`src/rtl/mips_multicycle_ctrl.sv`:
```
// Multicycle sequencing FSM for the 16-bit, 4-register MIPS CPU.
// Sequence: IDLE -> FETCH (imem req/ack) -> DECODE -> EXECUTE -> WRITEBACK -> FETCH/IDLE.
// HALT returns to IDLE with a sticky flag; illegal opcodes and fetch timeouts park in TRAP
// until reset. All outputs are registered except ir_write/pc_write, which follow imem_ack
// combinationally while fetching.
module mips_multicycle_ctrl #(
    parameter int unsigned IMEM_TIMEOUT = 15,
    parameter int unsigned CNT_WIDTH    = 16
) (
    input  logic                 clock,
    input  logic                 reset_n,
    input  logic                 run,
    input  logic                 imem_ack,
    input  logic [15:0]          ir_in,
    output logic                 imem_req,
    output logic                 pc_write,
    output logic                 ir_write,
    output logic                 ab_write,
    output logic                 out_write,
    output logic                 reg_write,
    output logic                 reg_dst,
    output logic                 alu_src,
    output logic [2:0]           alu_ctl,
    output logic                 busy,
    output logic                 halted,
    output logic                 trap,
    output logic [1:0]           trap_cause,
    output logic [CNT_WIDTH-1:0] retired
);

    localparam int unsigned WaitW = $clog2(IMEM_TIMEOUT + 1);

    localparam logic [2:0] AluAnd = 3'b000;
    localparam logic [2:0] AluOr  = 3'b001;
    localparam logic [2:0] AluAdd = 3'b010;
    localparam logic [2:0] AluSub = 3'b110;
    localparam logic [2:0] AluSlt = 3'b111;

    typedef enum logic [2:0] {
        StIdle,
        StFetch,
        StDecode,
        StExecute,
        StWriteback,
        StTrap
    } state_e;

    state_e           state;
    logic [3:0]       opcode;
    logic [WaitW-1:0] wait_cnt;

    logic             dec_legal;
    logic             dec_halt;
    logic             dec_rtype;
    logic [2:0]       dec_ctl;

    // Only the opcode field matters to the controller; operand fields go to the datapath.
    logic unused_ir;
    assign unused_ir = ^ir_in[11:0];

    // imem_req is high exactly while in FETCH, so it gates the Mealy IR/PC strobes.
    assign ir_write = imem_req & imem_ack;
    assign pc_write = imem_req & imem_ack;

    // Opcode decode from the latched IR opcode.
    always_comb begin
        dec_legal = 1'b0;
        dec_halt  = 1'b0;
        dec_rtype = 1'b0;
        dec_ctl   = AluAnd;
        case (opcode)
            4'h0: begin dec_legal = 1'b1; dec_rtype = 1'b1; dec_ctl = AluAdd; end
            4'h1: begin dec_legal = 1'b1; dec_rtype = 1'b1; dec_ctl = AluSub; end
            4'h2: begin dec_legal = 1'b1; dec_rtype = 1'b1; dec_ctl = AluAnd; end
            4'h3: begin dec_legal = 1'b1; dec_rtype = 1'b1; dec_ctl = AluOr;  end
            4'h7: begin dec_legal = 1'b1; dec_rtype = 1'b1; dec_ctl = AluSlt; end
            4'h4: begin dec_legal = 1'b1; dec_rtype = 1'b0; dec_ctl = AluAdd; end
            4'hF: dec_halt = 1'b1;
            default: ;
        endcase
    end

    // State sequencing with registered outputs set on entry to each state.
    always_ff @(posedge clock or negedge reset_n) begin
        if (!reset_n) begin
            state      <= StIdle;
            opcode     <= 4'h0;
            wait_cnt   <= '0;
            imem_req   <= 1'b0;
            ab_write   <= 1'b0;
            out_write  <= 1'b0;
            reg_write  <= 1'b0;
            reg_dst    <= 1'b0;
            alu_src    <= 1'b0;
            alu_ctl    <= 3'b000;
            busy       <= 1'b0;
            halted     <= 1'b0;
            trap       <= 1'b0;
            trap_cause <= 2'b00;
            retired    <= '0;
        end else begin
            // Strobes are single-cycle pulses unless re-asserted below.
            ab_write  <= 1'b0;
            out_write <= 1'b0;
            reg_write <= 1'b0;
            case (state)
                StIdle: begin
                    if (run) begin
                        state    <= StFetch;
                        halted   <= 1'b0;
                        imem_req <= 1'b1;
                        busy     <= 1'b1;
                    end
                end
                StFetch: begin
                    // An ack on the last allowed cycle takes priority over the timeout.
                    if (imem_ack) begin
                        state    <= StDecode;
                        opcode   <= ir_in[15:12];
                        imem_req <= 1'b0;
                        ab_write <= 1'b1;
                        wait_cnt <= '0;
                    end else if (wait_cnt == WaitW'(IMEM_TIMEOUT)) begin
                        state      <= StTrap;
                        imem_req   <= 1'b0;
                        busy       <= 1'b0;
                        trap       <= 1'b1;
                        trap_cause <= 2'b10;
                        wait_cnt   <= '0;
                    end else begin
                        wait_cnt <= wait_cnt + WaitW'(1);
                    end
                end
                StDecode: begin
                    if (dec_legal) begin
                        state     <= StExecute;
                        out_write <= 1'b1;
                        reg_dst   <= dec_rtype;
                        alu_src   <= ~dec_rtype;
                        alu_ctl   <= dec_ctl;
                    end else if (dec_halt) begin
                        state  <= StIdle;
                        halted <= 1'b1;
                        busy   <= 1'b0;
                    end else begin
                        state      <= StTrap;
                        trap       <= 1'b1;
                        trap_cause <= 2'b01;
                        busy       <= 1'b0;
                    end
                end
                StExecute: begin
                    state     <= StWriteback;
                    reg_write <= 1'b1;
                end
                StWriteback: begin
                    retired <= retired + CNT_WIDTH'(1);
                    reg_dst <= 1'b0;
                    alu_src <= 1'b0;
                    alu_ctl <= 3'b000;
                    if (run) begin
                        state    <= StFetch;
                        imem_req <= 1'b1;
                    end else begin
                        state <= StIdle;
                        busy  <= 1'b0;
                    end
                end
                StTrap: ;
                default: begin
                    state    <= StIdle;
                    imem_req <= 1'b0;
                    busy     <= 1'b0;
                end
            endcase
        end
    end

endmodule

```
`config.mk`:
```
export PLATFORM = ihp-sg13g2
export DESIGN_NAME = mips_multicycle_ctrl
export DESIGN_NICKNAME = d
export VERILOG_FILES = /design/src/rtl/mips_multicycle_ctrl.sv
export SDC_FILE = /design/constraint.sdc
export NUM_CORES = 1
export LEC_CHECK = 0
export ABC_AREA = 1
export BUFFER_PORTS_ARGS = -buffer_cell sg13g2_buf_1
export CAP_MARGIN = 20
export CELL_PAD_IN_SITES_DETAIL_PLACEMENT = 0
export CELL_PAD_IN_SITES_GLOBAL_PLACEMENT = 1
export CORE_UTILIZATION = 41
export DETAILED_ROUTE_END_ITERATION = 12
export GPL_ROUTABILITY_DRIVEN = 0
export GPL_TIMING_DRIVEN = 0
export PLACE_DENSITY_LB_ADDON = 0.15
export SLEW_MARGIN = 15
export SYNTH_ARGS = -nofsm -noshare
export SYNTH_HDL_FRONTEND = slang
export SYNTH_SLANG_ARGS = --single-unit
```
`constraint.sdc`:
```
create_clock -name clock -period 2 [get_ports clock]
set_clock_uncertainty 0.1 [all_clocks]
set_input_delay 0.3 -clock clock [delete_from_list [all_inputs] [get_ports clock]]
set_output_delay 0.3 -clock clock [all_outputs]
set_load 0.1 [all_outputs]
```
==> results of run 1 <==
-- stage by stage --
step / cell area, um^2 / hold WS (ps)
after floorplan: 3380 / 177
final: 3890 / 128
after global routing: 3890 / 105
after global placement: 3660 / 172
after detailed placement: 3720 / 170
after CTS: 3890 / 116
-- critical path, stage by stage (launching register included) --
cell	delay, ps
sg13g2_dfrbpq_1	260
sg13g2_inv_4	70
sg13g2_nor3_2	170
sg13g2_nand3_1	170
sg13g2_nor3_2	130
sg13g2_nand4_1	260
sg13g2_nor3_2	160
sg13g2_nand4_1	140
sg13g2_xnor2_1	120
-- path summary, 6_finish.rpt --
kind / slack, ps / end / startpoint / cells past startpoint
worst max-delay path: 300 / retired[15]$_DFFE_PN0P_ / state[2]$_DFFE_PN0P_ / 8
min in group asynchronous: 320 / wait_cnt[0]$_DFFE_PN0P_ / reset_n / 2
worst min register to register: 190 / retired[15]$_DFFE_PN0P_ / retired[15]$_DFFE_PN0P_ / 1
worst min-delay path: 130 / opcode[3]$_DFFE_PN0P_ / ir_in[15] / 3
worst max register to register: 300 / retired[15]$_DFFE_PN0P_ / state[2]$_DFFE_PN0P_ / 8
max in group asynchronous: 910 / ab_write$_DFF_PN0_ / reset_n / 4
-- placed cells by master (no fill, tap or decap), drive strengths merged --
cell     n
buf     58
inv     43
dfrbpq  41
nor2    26
nand2   23
a21oi   13
o21ai   13
nor3    12
nand3    7
xnor2    6
nand4    4
nor2b    4
a22oi    3
nand2b   2
mux2     2
xor2     2
and3     1
a21o     1
nand3b   1
and2     1
nor4     1
-- power groups by stage --
stage                     combinational (mW)  clock [mW]  sequential [mW]
after CTS                               1.09       0.374             1.55
after global routing                    1.17       0.408             1.56
after floorplan                        0.434           0             2.01
after detailed placement                1.09           0             1.56
after global placement                  1.08           0             1.56
final                                   1.08       0.360             1.54
-- sequential cells by signal, summed over array words and instances, names as in the netlist, 2 cells and up --
name / flops
retired: 16
opcode: 4
wait_cnt: 4
alu_ctl: 3
state: 3
trap_cause: 2
-- per-layer routing --
metal,part of all wire [%],up-vias,track usage (%)
Metal1,-,804,-
Metal2,51,609,12.2
Metal3,48,10,8.73
Metal4,0.96,0,0
Metal5,0,-,0
-- area by class of cell --
cell class	instances	area share [%]
Clock buffer	9	3.36
Multi-Input combinational cell	122	29.7
Buffer	2	0.373
Inverter	36	5.18
Clock inverter	7	0.979
Sequential cell	41	51.6
Timing Repair Buffer	47	8.77
-- logic make-up (layout without fill, tap and decap cells) --
kind of cell    count (synthesis)  in the layout
compound gates                 30             30
xor+xnor                        8              8
buf+inv                        38            101
flops                          41             41
mux                             2              2
simple gates                   82             82
==> impl_summary.log, run 1 <==
INFO  metric power.total = 2.98 mW
INFO  metric placedCellCount = 248
INFO  metric multi_input_area = 1160 um^2
INFO  metric share_seq_of_total_power = 51.7%
INFO  metric first_pass_iters = 4
INFO  metric post_cts.resized_instances = 0
INFO  metric remaining_max_slew_budget_at_the_tightest_pin = 82.8%
INFO  metric power.ir.vdd_worst = 4630 uV
INFO  metric place.port_buffers = 39
INFO  metric postCtsSetupRepairBufs = 0
INFO  metric synth_flop_cell = sg13g2_dfrbpq_1
INFO  metric cts_max_path_buffers = 2
INFO  metric drv_fanout = 0
INFO  metric detailed_place_hpwl = 4.39 mm
INFO  metric syn_to_final_growth = 15.1%
INFO  metric worstSetupStartpointType = flop
INFO  metric biggest_area_consumer_among_synthesized_cells = sg13g2_dfrbpq_1
INFO  metric layout.area.seq = 2010 um^2
INFO  metric cp.arrival = 1710 ps
INFO  metric yosys-mux-area-fraction = 1.07%
INFO  metric vias = 1,423
INFO  metric p_switching = 1.13 mW
INFO  metric root_buffer = sg13g2_buf_4
INFO  metric route.metal4.wl = 53 um
INFO  metric grt_pass1_vias = 1,476
INFO  metric syn_inst = 201
INFO  metric post_synth_most_frequent_cells = sg13g2_dfrbpq_1 (41), sg13g2_inv_1 (35), sg13g2_nor2_1 (25), sg13g2_nand2_1 (22)
INFO  metric fmax = 589 MHz
INFO  metric max_slew.worst_pin.slew = 431 ps
INFO  metric required_time_of_the_worst_setup_path = 2010 ps
INFO  metric drt_iter0_drc = 49
INFO  metric yosys_warnings = 1
INFO  metric rsz0062_at_grt = false
INFO  metric die_outline_area = 15,800 um^2
INFO  metric htreeDepth = 3
INFO  metric synth.top_cell.area_share = 59.4%
INFO  metric chipWidth = 126 um
INFO  metric fin_tns_setup = 0 ps
INFO  metric n_fill_cell = 469
INFO  metric metal2_length = 2.79 mm
INFO  metric power_per_cell_area = 767 nW/um^2
INFO  metric clock_tree_from_tritoncts = done
INFO  metric critPathMaxFanout = 6
INFO  metric synth_xor_xnor_area_share = 3.44%
INFO  metric hold_violations = 0
INFO  metric antenna_violating_nets_post_route = 0
INFO  metric final_slew_viol_count = 0
INFO  metric worst_setup_timing_slack_at_the_placement_stage = 326 ps
INFO  metric maximum_number_of_pins_on_one_net_before_global_route_repair = 9
INFO  metric drt_via_density = 5.39
INFO  metric routedWlPerCell = 20.8 um
INFO  metric max_cap_viol_count = 0
INFO  metric critPathCaptureType = flop
INFO  metric ys_seq_area_share = 59.4%
INFO  metric swShare = 37.8%
INFO  metric gr-total-overflow = 0
INFO  metric n_tap_cell = 0
INFO  metric wirelength = 5.50 mm
INFO  metric cts_inserted_buffers = 9
INFO  metric synth_area_per_cell = 16.8 um^2
INFO  metric clk_latency = 230 ps
INFO  metric synth-compound-area-share = 8.32%
INFO  metric ys_ff_latch = 41
INFO  metric critPathKind = reg -> reg
INFO  metric clock_sink_count = 41
INFO  metric synth_simple_gate_area_share = 21.4%
INFO  metric post-route-worst-setup-slack = 302 ps
INFO  metric layout-drive-gt1-share = 6.82%
INFO  metric fin_util = 49.6%
INFO  metric floorplan.die.height = 126 um
INFO  metric layout_worst_path_cycle_share = 84.9%
INFO  metric combinational_family_with_the_most_area_after_synthesis = simple AND/OR/NAND/NOR gates
INFO  metric floorplan.core_area = 7850 um^2
INFO  metric hold_class = in -> reg
INFO  metric combinationalPowerShare = 36.2%
INFO  metric p_int = 1.86 mW
INFO  metric synth_fp_nets = 221
INFO  metric first_pass_grt_wire_length = 8.80 mm
INFO  metric setup_viol = 0
INFO  metric grt_usage = 5.13%
INFO  metric clock_slew_seen_by_the_registers_of_the_worst_setup_and_hold_paths = 40 ps
INFO  metric p_clk_share = 12.1%
INFO  metric design.portCount = 52
INFO  metric netlist_area = 3380 um^2
INFO  metric design.final.nets = 279
INFO  metric stdcell_count = 264
INFO  metric period_needed = 1700 ps
INFO  metric cellLeakagePower = 260 nW
INFO  metric initial_utilization = 43.1%
INFO  metric dr_wl_metal3 = 2.65 mm
INFO  metric drc = 0
INFO  metric cts_hold_buffers = 0
INFO  metric most_frequent_cell_after_synthesis = sg13g2_dfrbpq_1
INFO  metric antenna_cells_inserted = 0
INFO  metric post_synth_main_area_contributors = sg13g2_dfrbpq_1 (59%), sg13g2_inv_1 (5.6%), sg13g2_nor2_1 (5.4%), sg13g2_nand2_1 (4.7%), sg13g2_a21oi_1 (3.5%)
INFO  metric floorplan.rows = 23
INFO  metric number_of_antenna_violations_at_the_first_check_in_global_routing = 0
INFO  metric yosys.cell_types.count = 25
INFO  metric result_of_the_run = complete, no violations
No activity file was read; power rests on OpenSTA's default activity.
==> run 2, diff against run 1 <==
==> constraint.sdc (replaced) <==
create_clock -name clock -period 1.72 [get_ports clock]
set_clock_uncertainty 0.1 [all_clocks]
set_input_delay 0.258 -clock clock [delete_from_list [all_inputs] [get_ports clock]]
set_output_delay 0.258 -clock clock [all_outputs]
set_load 0.1 [all_outputs]
==> run 2 against run 1 <==
  * Combinational power increased by 18%
  * Worst hold slack lost 45 ps
  * Setup slack got worse by 130 ps
  * Global-route usage is 0.14 points higher
  * Via count grew 0.49%
  * Design area grew 1.3%
  * Critical path depth unchanged
  * Largest power group unchanged
  * Core utilization up 0.65 points
==> impl_summary.log, run 2 (synthesis results as in run 1) <==
INFO  metric share_seq_of_total_power = 51.5% (-0.2 points)
INFO  metric rsz0062_at_grt = false
INFO  metric reg_top3 = retired x16, opcode x4, wait_cnt x4
INFO  metric swShare = 38.1% (+0.34 points)
INFO  metric root_buffer = sg13g2_buf_4
INFO  metric endpoint_of_the_worst_hold_path = opcode[1]$_DFFE_PN0P_
INFO  metric required_time_of_the_worst_setup_path = 1730 ps (-280 ps)
INFO  metric fin_util = 50.2% (+0.65 points)
INFO  metric drt_via_density = 5.34 (-1.0%)
INFO  metric critPathMaxFanout = 6 (unchanged)
INFO  metric place.port_buffers = 39 (unchanged)
INFO  metric cp_cell_sequence = inv_4 -> nor3_2 -> nand3_1 -> nor3_2 -> nand4_1 -> nor3_2 -> nand4_1 -> xnor2_1
INFO  metric setup_viol = 0 (unchanged)
INFO  metric hold_class = in -> reg
INFO  metric min-delay-start = ir_in[13]
INFO  metric cts_inserted_buffers = 9 (unchanged)
INFO  metric hold_violations = 0 (unchanged)
INFO  metric first_pass_grt_wire_length = 8.95 mm (+1.7%)
INFO  metric first_pass_iters = 4 (unchanged)
INFO  metric reg_to_reg_setup_timing_slack = 170 ps (-130 ps)
INFO  metric cts_hold_buffers = 0 (unchanged)
INFO  metric cp_slowest_stage_delay = 240 ps (-20 ps)
INFO  metric drv_fanout = 0 (unchanged)
INFO  metric layout.cells.most_common_list = sg13g2_buf_1 (53), sg13g2_inv_1 (42), sg13g2_dfrbpq_1 (36), sg13g2_nor2_1 (25), sg13g2_nand2_1 (22)
INFO  metric clock_slew_seen_by_the_registers_of_the_worst_setup_and_hold_paths = 40 ps (about the same)
INFO  metric largest_reg_flops = 16 (unchanged)
INFO  metric n_tap_cell = 0 (unchanged)
INFO  metric critPathCaptureType = flop
INFO  metric p_switching = 1.34 mW (+19%)
INFO  metric cpMostUsedCell = sg13g2_nor3_2
INFO  metric timing.hold.worst_path_depth = 3 (unchanged)
INFO  metric cellLeakagePower = 255 nW (-1.9%)
INFO  metric max_flop_register = retired
INFO  metric worst_r2r_startpoint = state[2]$_DFFE_PN0P_
INFO  metric fin_tns_setup = 0 ps (unchanged)
INFO  metric clock_sink_count = 41 (unchanged)
INFO  metric maximum_number_of_pins_on_one_net_before_global_route_repair = 9 (unchanged)
INFO  metric cts_max_path_buffers = 2 (unchanged)
INFO  metric worst_path_max_delay_cell = sg13g2_dfrbpq_2
INFO  metric floorplan.die.height = 126 um (unchanged)
INFO  metric result_of_the_run = complete, no violations
INFO  metric p_int = 2.17 mW (+17%)
INFO  metric vias = 1,430 (+0.49%)
INFO  metric routedWlPerCell = 21.1 um (+1.5%)
INFO  metric floorplan.rows = 23 (unchanged)
INFO  metric layout_worst_path_cycle_share = 90.2% (+5.3 points)
INFO  metric design.portCount = 52 (unchanged)
INFO  metric max_cap_viol_count = 0 (unchanged)
INFO  metric htreeDepth = 3 (unchanged)
INFO  metric worstSetupStartpointType = flop
INFO  metric max_slew.worst_pin.slew = 432 ps (+1.23 ps)
INFO  metric critPathKind = reg -> reg
INFO  metric grt_usage = 5.27% (+0.14 points)
INFO  metric rr_endpoint = retired[15]$_DFFE_PN0P_
INFO  metric final_slew_viol_count = 0 (unchanged)
INFO  metric clk_latency = 230 ps (about the same)
INFO  metric gr-total-overflow = 0 (unchanged)
INFO  metric syn_to_final_growth = 16.6%
INFO  metric drt_iter0_drc = 94 (+92%)
INFO  metric p_clk_share = 12.3% (+0.2 points)
INFO  metric drc = 0 (unchanged)
INFO  metric layout-drive-gt1-share = 9.33% (+2.5 points)
INFO  metric combinationalPowerShare = 36.2% (about the same)
INFO  metric initial_utilization = 43.1% (unchanged)
INFO  metric power_per_cell_area = 891 nW/um^2 (+16%)
INFO  metric period_needed = 1550 ps (-147 ps)
INFO  metric worst-r2r-cell-count = 8 (unchanged)
INFO  metric wirelength = 5.66 mm (+3.0%)
INFO  metric critPathLaunch = state[2]$_DFFE_PN0P_
INFO  metric design.final.nets = 283 (+1.4%)
INFO  metric floorplan.core_area = 7850 um^2 (unchanged)
INFO  metric grt_pass1_vias = 1,491 (+1.0%)
INFO  metric antenna_violating_nets_post_route = 0 (unchanged)
INFO  metric clock_tree_from_tritoncts = done
INFO  metric chipWidth = 126 um (unchanged)
INFO  metric cp.arrival = 1560 ps (-150 ps)
INFO  metric number_of_antenna_violations_at_the_first_check_in_global_routing = 0 (unchanged)
INFO  metric detailed_place_hpwl = 4.36 mm (-0.61%)
INFO  metric die_outline_area = 15,800 um^2 (unchanged)
INFO  metric fmax = 645 MHz (+9.5%)
INFO  metric layout_commonest_cell = sg13g2_buf_1
INFO  metric antenna_cells_inserted = 0 (unchanged)
INFO  metric remaining_max_slew_budget_at_the_tightest_pin = 82.8% (about the same)
INFO  metric power.ir.vdd_worst = 5570 uV (+20%)
-- run 2: cell count changes in the layout (fill, tap and decap cells not counted), sizes merged --
| cell | before | now |
|---|---|---|
| buf | 58 | 62 |
-- run 2: layer usage --
| layer | GRT usage (%) | vias up | wire length, um |
|---|---|---|---|
| Metal3 | 8.73 | 8 | 2760 |
| Metal4 | 0 | 0 | 41 |
| Metal2 | 12.8 | 615 | 2870 |
| Metal5 | 0 | - | 0 |
| Metal1 | - | 807 | - |
-- run 2: power groups by stage --
stage | sequential [mW] | combinational (mW) | clock, mW
after floorplan | 2.35 | 0.503 | 0
after CTS | 1.81 | 1.27 | 0.444
after global routing | 1.83 | 1.38 | 0.484
final | 1.81 | 1.27 | 0.432
after detailed placement | 1.82 | 1.26 | 0
after global placement | 1.83 | 1.26 | 0
-- run 2: how the worst max path moves through the flow --
| stage | to | cells after the start |
|---|---|---|
| 2_1_floorplan | pc_write | 3 |
| 3_3_place_gp | retired[15]$_DFFE_PN0P_ | 8 |
| 3_5_place_dp | retired[15]$_DFFE_PN0P_ | 8 |
| 4_1_cts | retired[15]$_DFFE_PN0P_ | 8 |
| 5_1_grt | retired[14]$_DFFE_PN0P_ | 10 |
| 6_report | retired[15]$_DFFE_PN0P_ | 8 |
-- run 2: layout make-up --
class                           count  area [um^2]
Sequential cell                    41         2020
Timing Repair Buffer               51          370
Clock inverter                      7         38.1
Buffer                              2         14.5
Inverter                           36          201
Fill cell                         480         3900
Clock buffer                        9          131
Multi-Input combinational cell    122         1170
-- run 2: worst max-delay path, delay by kind of cell (launching register included) --
family,cells,cell delay (ps)
buffers and inverters,1,50
flip-flops,1,240
AND/OR/NAND/NOR,6,930
XOR/XNOR,1,120
-- run 2: repair_timing --
item | 4_1_cts | 5_1_grt
endpoints found under the hold margin | 0 | 0
setup endpoints to repair | 0 | 5
gates resized for setup | 0 | 4
setup buffers | 0 | 4
-- run 2: through the flow --
step                      total power, mW  cells  setup slack (ps)  instance area [um^2]  hold WS [ps]
after floorplan                      2.85    201              39.5                  3390           177
after global placement               3.08    240              41.5                  3670           172
after detailed placement             3.09    248              45.1                  3730           181
after CTS                            3.52    264              27.2                  3900          75.9
after global routing                 3.69    268              21.1                  3940          64.4
final                                3.51    268               169                  3940          82.8
==> run 3, diff against run 2 <==
--- a/config.mk
+++ b/config.mk
@@ -11,10 +11,11 @@
 export CELL_PAD_IN_SITES_DETAIL_PLACEMENT = 0
 export CELL_PAD_IN_SITES_GLOBAL_PLACEMENT = 1
 export CORE_UTILIZATION = 41
+export CTS_CLUSTER_DIAMETER = 50
 export DETAILED_ROUTE_END_ITERATION = 12
 export GPL_ROUTABILITY_DRIVEN = 0
 export GPL_TIMING_DRIVEN = 0
-export PLACE_DENSITY_LB_ADDON = 0.15
+export PLACE_DENSITY_LB_ADDON = 0.08
 export SLEW_MARGIN = 15
 export SYNTH_ARGS = -nofsm -noshare
 export SYNTH_HDL_FRONTEND = slang
==> run 3 against run 2 <==
  * Sequential power is essentially flat
  * Worst hold slack gained 7.5 ps
  * Setup slack lost 27 ps
  * Largest power group unchanged
==> impl_summary.log, run 3 (synthesis results as in run 1) <==
INFO  metric clk_latency = 220 ps (about the same)
INFO  metric timing.critical_path.buf_inv = 0 (-1)
INFO  metric cellLeakagePower = 255 nW (about the same)
INFO  metric worstSetupStartpointType = flop
INFO  metric clock_slew_seen_by_the_registers_of_the_worst_setup_and_hold_paths = 40 ps (about the same)
INFO  metric clock_sink_count = 41 (unchanged)
INFO  metric critPathTopFamily = simple AND/OR/NAND/NOR gates
INFO  metric vias = 1,435 (+0.35%)
INFO  metric max_cap_viol_count = 0 (unchanged)
INFO  metric drv_fanout = 0 (unchanged)
INFO  metric wirelength = 5.63 mm (-0.53%)
INFO  metric fin_tns_setup = 0 ps (unchanged)
INFO  metric root_buffer = sg13g2_buf_4
INFO  metric required_time_of_the_worst_setup_path = 1720 ps (about the same)
INFO  metric fmax = 634 MHz (-1.7%)
INFO  metric max_flop_register = retired
INFO  metric max_slew.worst_pin.slew = 424 ps (-8.60 ps)
INFO  metric cts_max_path_buffers = 2 (unchanged)
INFO  metric drc = 0 (unchanged)
INFO  metric layout.cells.most_common_list = sg13g2_buf_1 (53), sg13g2_inv_1 (42), sg13g2_dfrbpq_1 (36), sg13g2_nor2_1 (25), sg13g2_nand2_1 (22)
INFO  metric remaining_max_slew_budget_at_the_tightest_pin = 83.1% (+0.34 points)
INFO  metric cp.arrival = 1580 ps (+20 ps)
INFO  metric final_slew_viol_count = 0 (unchanged)
INFO  metric power.ir.vdd_worst = 5890 uV (+5.6%)
INFO  metric layout_worst_path_cycle_share = 91.7% (+1.6 points)
INFO  metric rr_endpoint = retired[14]$_DFFE_PN0P_
INFO  metric cp_slowest_stage_delay = 220 ps (-20 ps)
INFO  metric timing.hold.worst_path_depth = 3 (unchanged)
INFO  metric first_pass_iters = 4 (unchanged)
INFO  metric worst-r2r-cell-count = 9 (+1)
INFO  metric htreeDepth = 3 (unchanged)
INFO  metric power_per_cell_area = 885 nW/um^2 (-0.64%)
INFO  metric critPathCaptureType = flop
INFO  metric antenna_violating_nets_post_route = 0 (unchanged)
INFO  metric design.final.nets = 284 (+0.35%)
INFO  metric dpl-instance-area = 3730 um^2 (unchanged)
INFO  metric min-delay-start = ir_in[13]
INFO  metric drt_iter0_drc = 76 (-19%)
INFO  metric largest_reg_flops = 16 (unchanged)
INFO  metric antenna_cells_inserted = 0 (unchanged)
INFO  metric cp_cell_sequence = nor2_2 -> nand2_2 -> nor3_2 -> nand3_1 -> nor3_2 -> nand4_1 -> nor3_2 -> nand3_1 -> nand2_1
INFO  metric layout-drive-gt1-share = 9.29% (-0.035 points)
INFO  metric reg_to_reg_setup_timing_slack = 140 ps (-30 ps)
INFO  metric clock_tree_from_tritoncts = done
INFO  metric placedCellCount = 248 (unchanged)
INFO  metric place.port_buffers = 39 (unchanged)
INFO  metric endpoint_of_the_worst_hold_path = opcode[1]$_DFFE_PN0P_
INFO  metric die_outline_area = 15,800 um^2 (unchanged)
INFO  metric reg_top3 = retired x16, opcode x4, wait_cnt x4
INFO  metric layout_commonest_cell = sg13g2_buf_1
INFO  metric rsz0062_at_grt = true
INFO  metric stdcell_count = 269 (+0.37%)
INFO  metric floorplan.rows = 23 (unchanged)
INFO  metric critPathMaxFanout = 5 (-1)
INFO  metric design.portCount = 52 (unchanged)
INFO  metric drt_via_density = 5.33 (about the same)
INFO  metric first_pass_grt_wire_length = 9.33 mm (+4.3%)
INFO  metric worst_path_max_delay_cell = sg13g2_dfrbpq_1
INFO  metric gr-total-overflow = 0 (unchanged)
INFO  metric hold_violations = 0 (unchanged)
INFO  metric critPathKind = reg -> reg
INFO  metric grt_usage = 5.36% (+0.091 points)
INFO  metric syn_to_final_growth = 16.6% (about the same)
INFO  metric number_of_antenna_violations_at_the_first_check_in_global_routing = 0 (unchanged)
INFO  metric routedWlPerCell = 20.9 um (-0.90%)
INFO  metric floorplan.core_area = 7850 um^2 (unchanged)
INFO  metric chipWidth = 126 um (unchanged)
INFO  metric maximum_number_of_pins_on_one_net_before_global_route_repair = 9 (unchanged)
INFO  metric worst_r2r_startpoint = state[0]$_DFFE_PN0P_
INFO  metric initial_utilization = 43.1% (unchanged)
INFO  metric hold_class = in -> reg
INFO  metric cpMostUsedCell = sg13g2_nor3_2
INFO  metric cts_inserted_buffers = 9 (unchanged)
INFO  metric setup_viol = 0 (unchanged)
INFO  metric grt_pass1_vias = 1,513 (+1.5%)
INFO  metric floorplan.die.height = 126 um (unchanged)
INFO  metric result_of_the_run = complete, no violations
INFO  metric final_area = 3940 um^2 (about the same)
INFO  metric detailed_place_hpwl = 4.41 mm (+1.1%)
INFO  metric n_tap_cell = 0 (unchanged)
INFO  metric period_needed = 1580 ps (+26.7 ps)
-- run 3: cell types whose count changed in the layout (fill, tap and decap cells not counted), sizes merged --
cell,before,now
buf,62,63
-- run 3: layout make-up --
class	instances	area (um^2)
timing repair buffer	52	379
multi-input combinational	122	1160
fill	479	3900
buffer	2	14.5
clock buffer	9	131
clock inverter	7	38.1
sequential	41	2020
inverter	36	201
-- run 3: through the flow --
stage / utilization (%) / setup slack (ps) / hold slack, ps / power (mW)
after floorplan: - / 39.5 / 177 / 2.85
after global placement: 46.8 / 60.3 / 172 / 3.09
after detailed placement: 47.5 / 54.5 / 178 / 3.09
after CTS: 49.7 / 47.3 / 80.6 / 3.52
after global routing: 50.3 / -19.7 / 79.2 / 3.69
final: 50.3 / 143 / 90.3 / 3.49
-- run 3: layer usage --
metal	GRT usage, %	vias up	wire length (um)
Metal5	0	-	0
Metal4	0	0	21
Metal3	8.63	6	2630
Metal2	13.4	621	2980
Metal1	-	808	-
-- run 3: what timing repair did --
item	CTS	global route
setup buffers	0	5
resized for setup	0	3
endpoints found under the hold margin	0	0
endpoints found under the setup margin	0	6
hold buffers	0	0
-- run 3: tightest hold or removal path, stage by stage --
cell,delay [ps]
sg13g2_buf_1,50
sg13g2_nand2_1,40
sg13g2_o21ai_1,40
-- run 3: where the power goes --
group | switching (mW) | internal [mW]
clock network | 0.219 | 0.204
logic | 0.974 | 0.285
registers | 0.127 | 1.68
total | 1.32 | 2.17
-- run 3: worst max-delay path by stage --
stage | slack [ps] | depth (start not counted) | start | end
final | 140 | 9 | state[0]$_DFFE_PN0P_ | retired[14]$_DFFE_PN0P_
after floorplan | 40 | 3 | imem_req$_DFFE_PN0P_ | pc_write
after global placement | 60 | 8 | state[2]$_DFFE_PN0P_ | retired[15]$_DFFE_PN0P_
after detailed placement | 50 | 8 | state[2]$_DFFE_PN0P_ | retired[15]$_DFFE_PN0P_
after CTS | 50 | 8 | state[2]$_DFFE_PN0P_ | retired[15]$_DFFE_PN0P_
after global routing | -20 | 10 | state[0]$_DFFE_PN0P_ | retired[14]$_DFFE_PN0P_
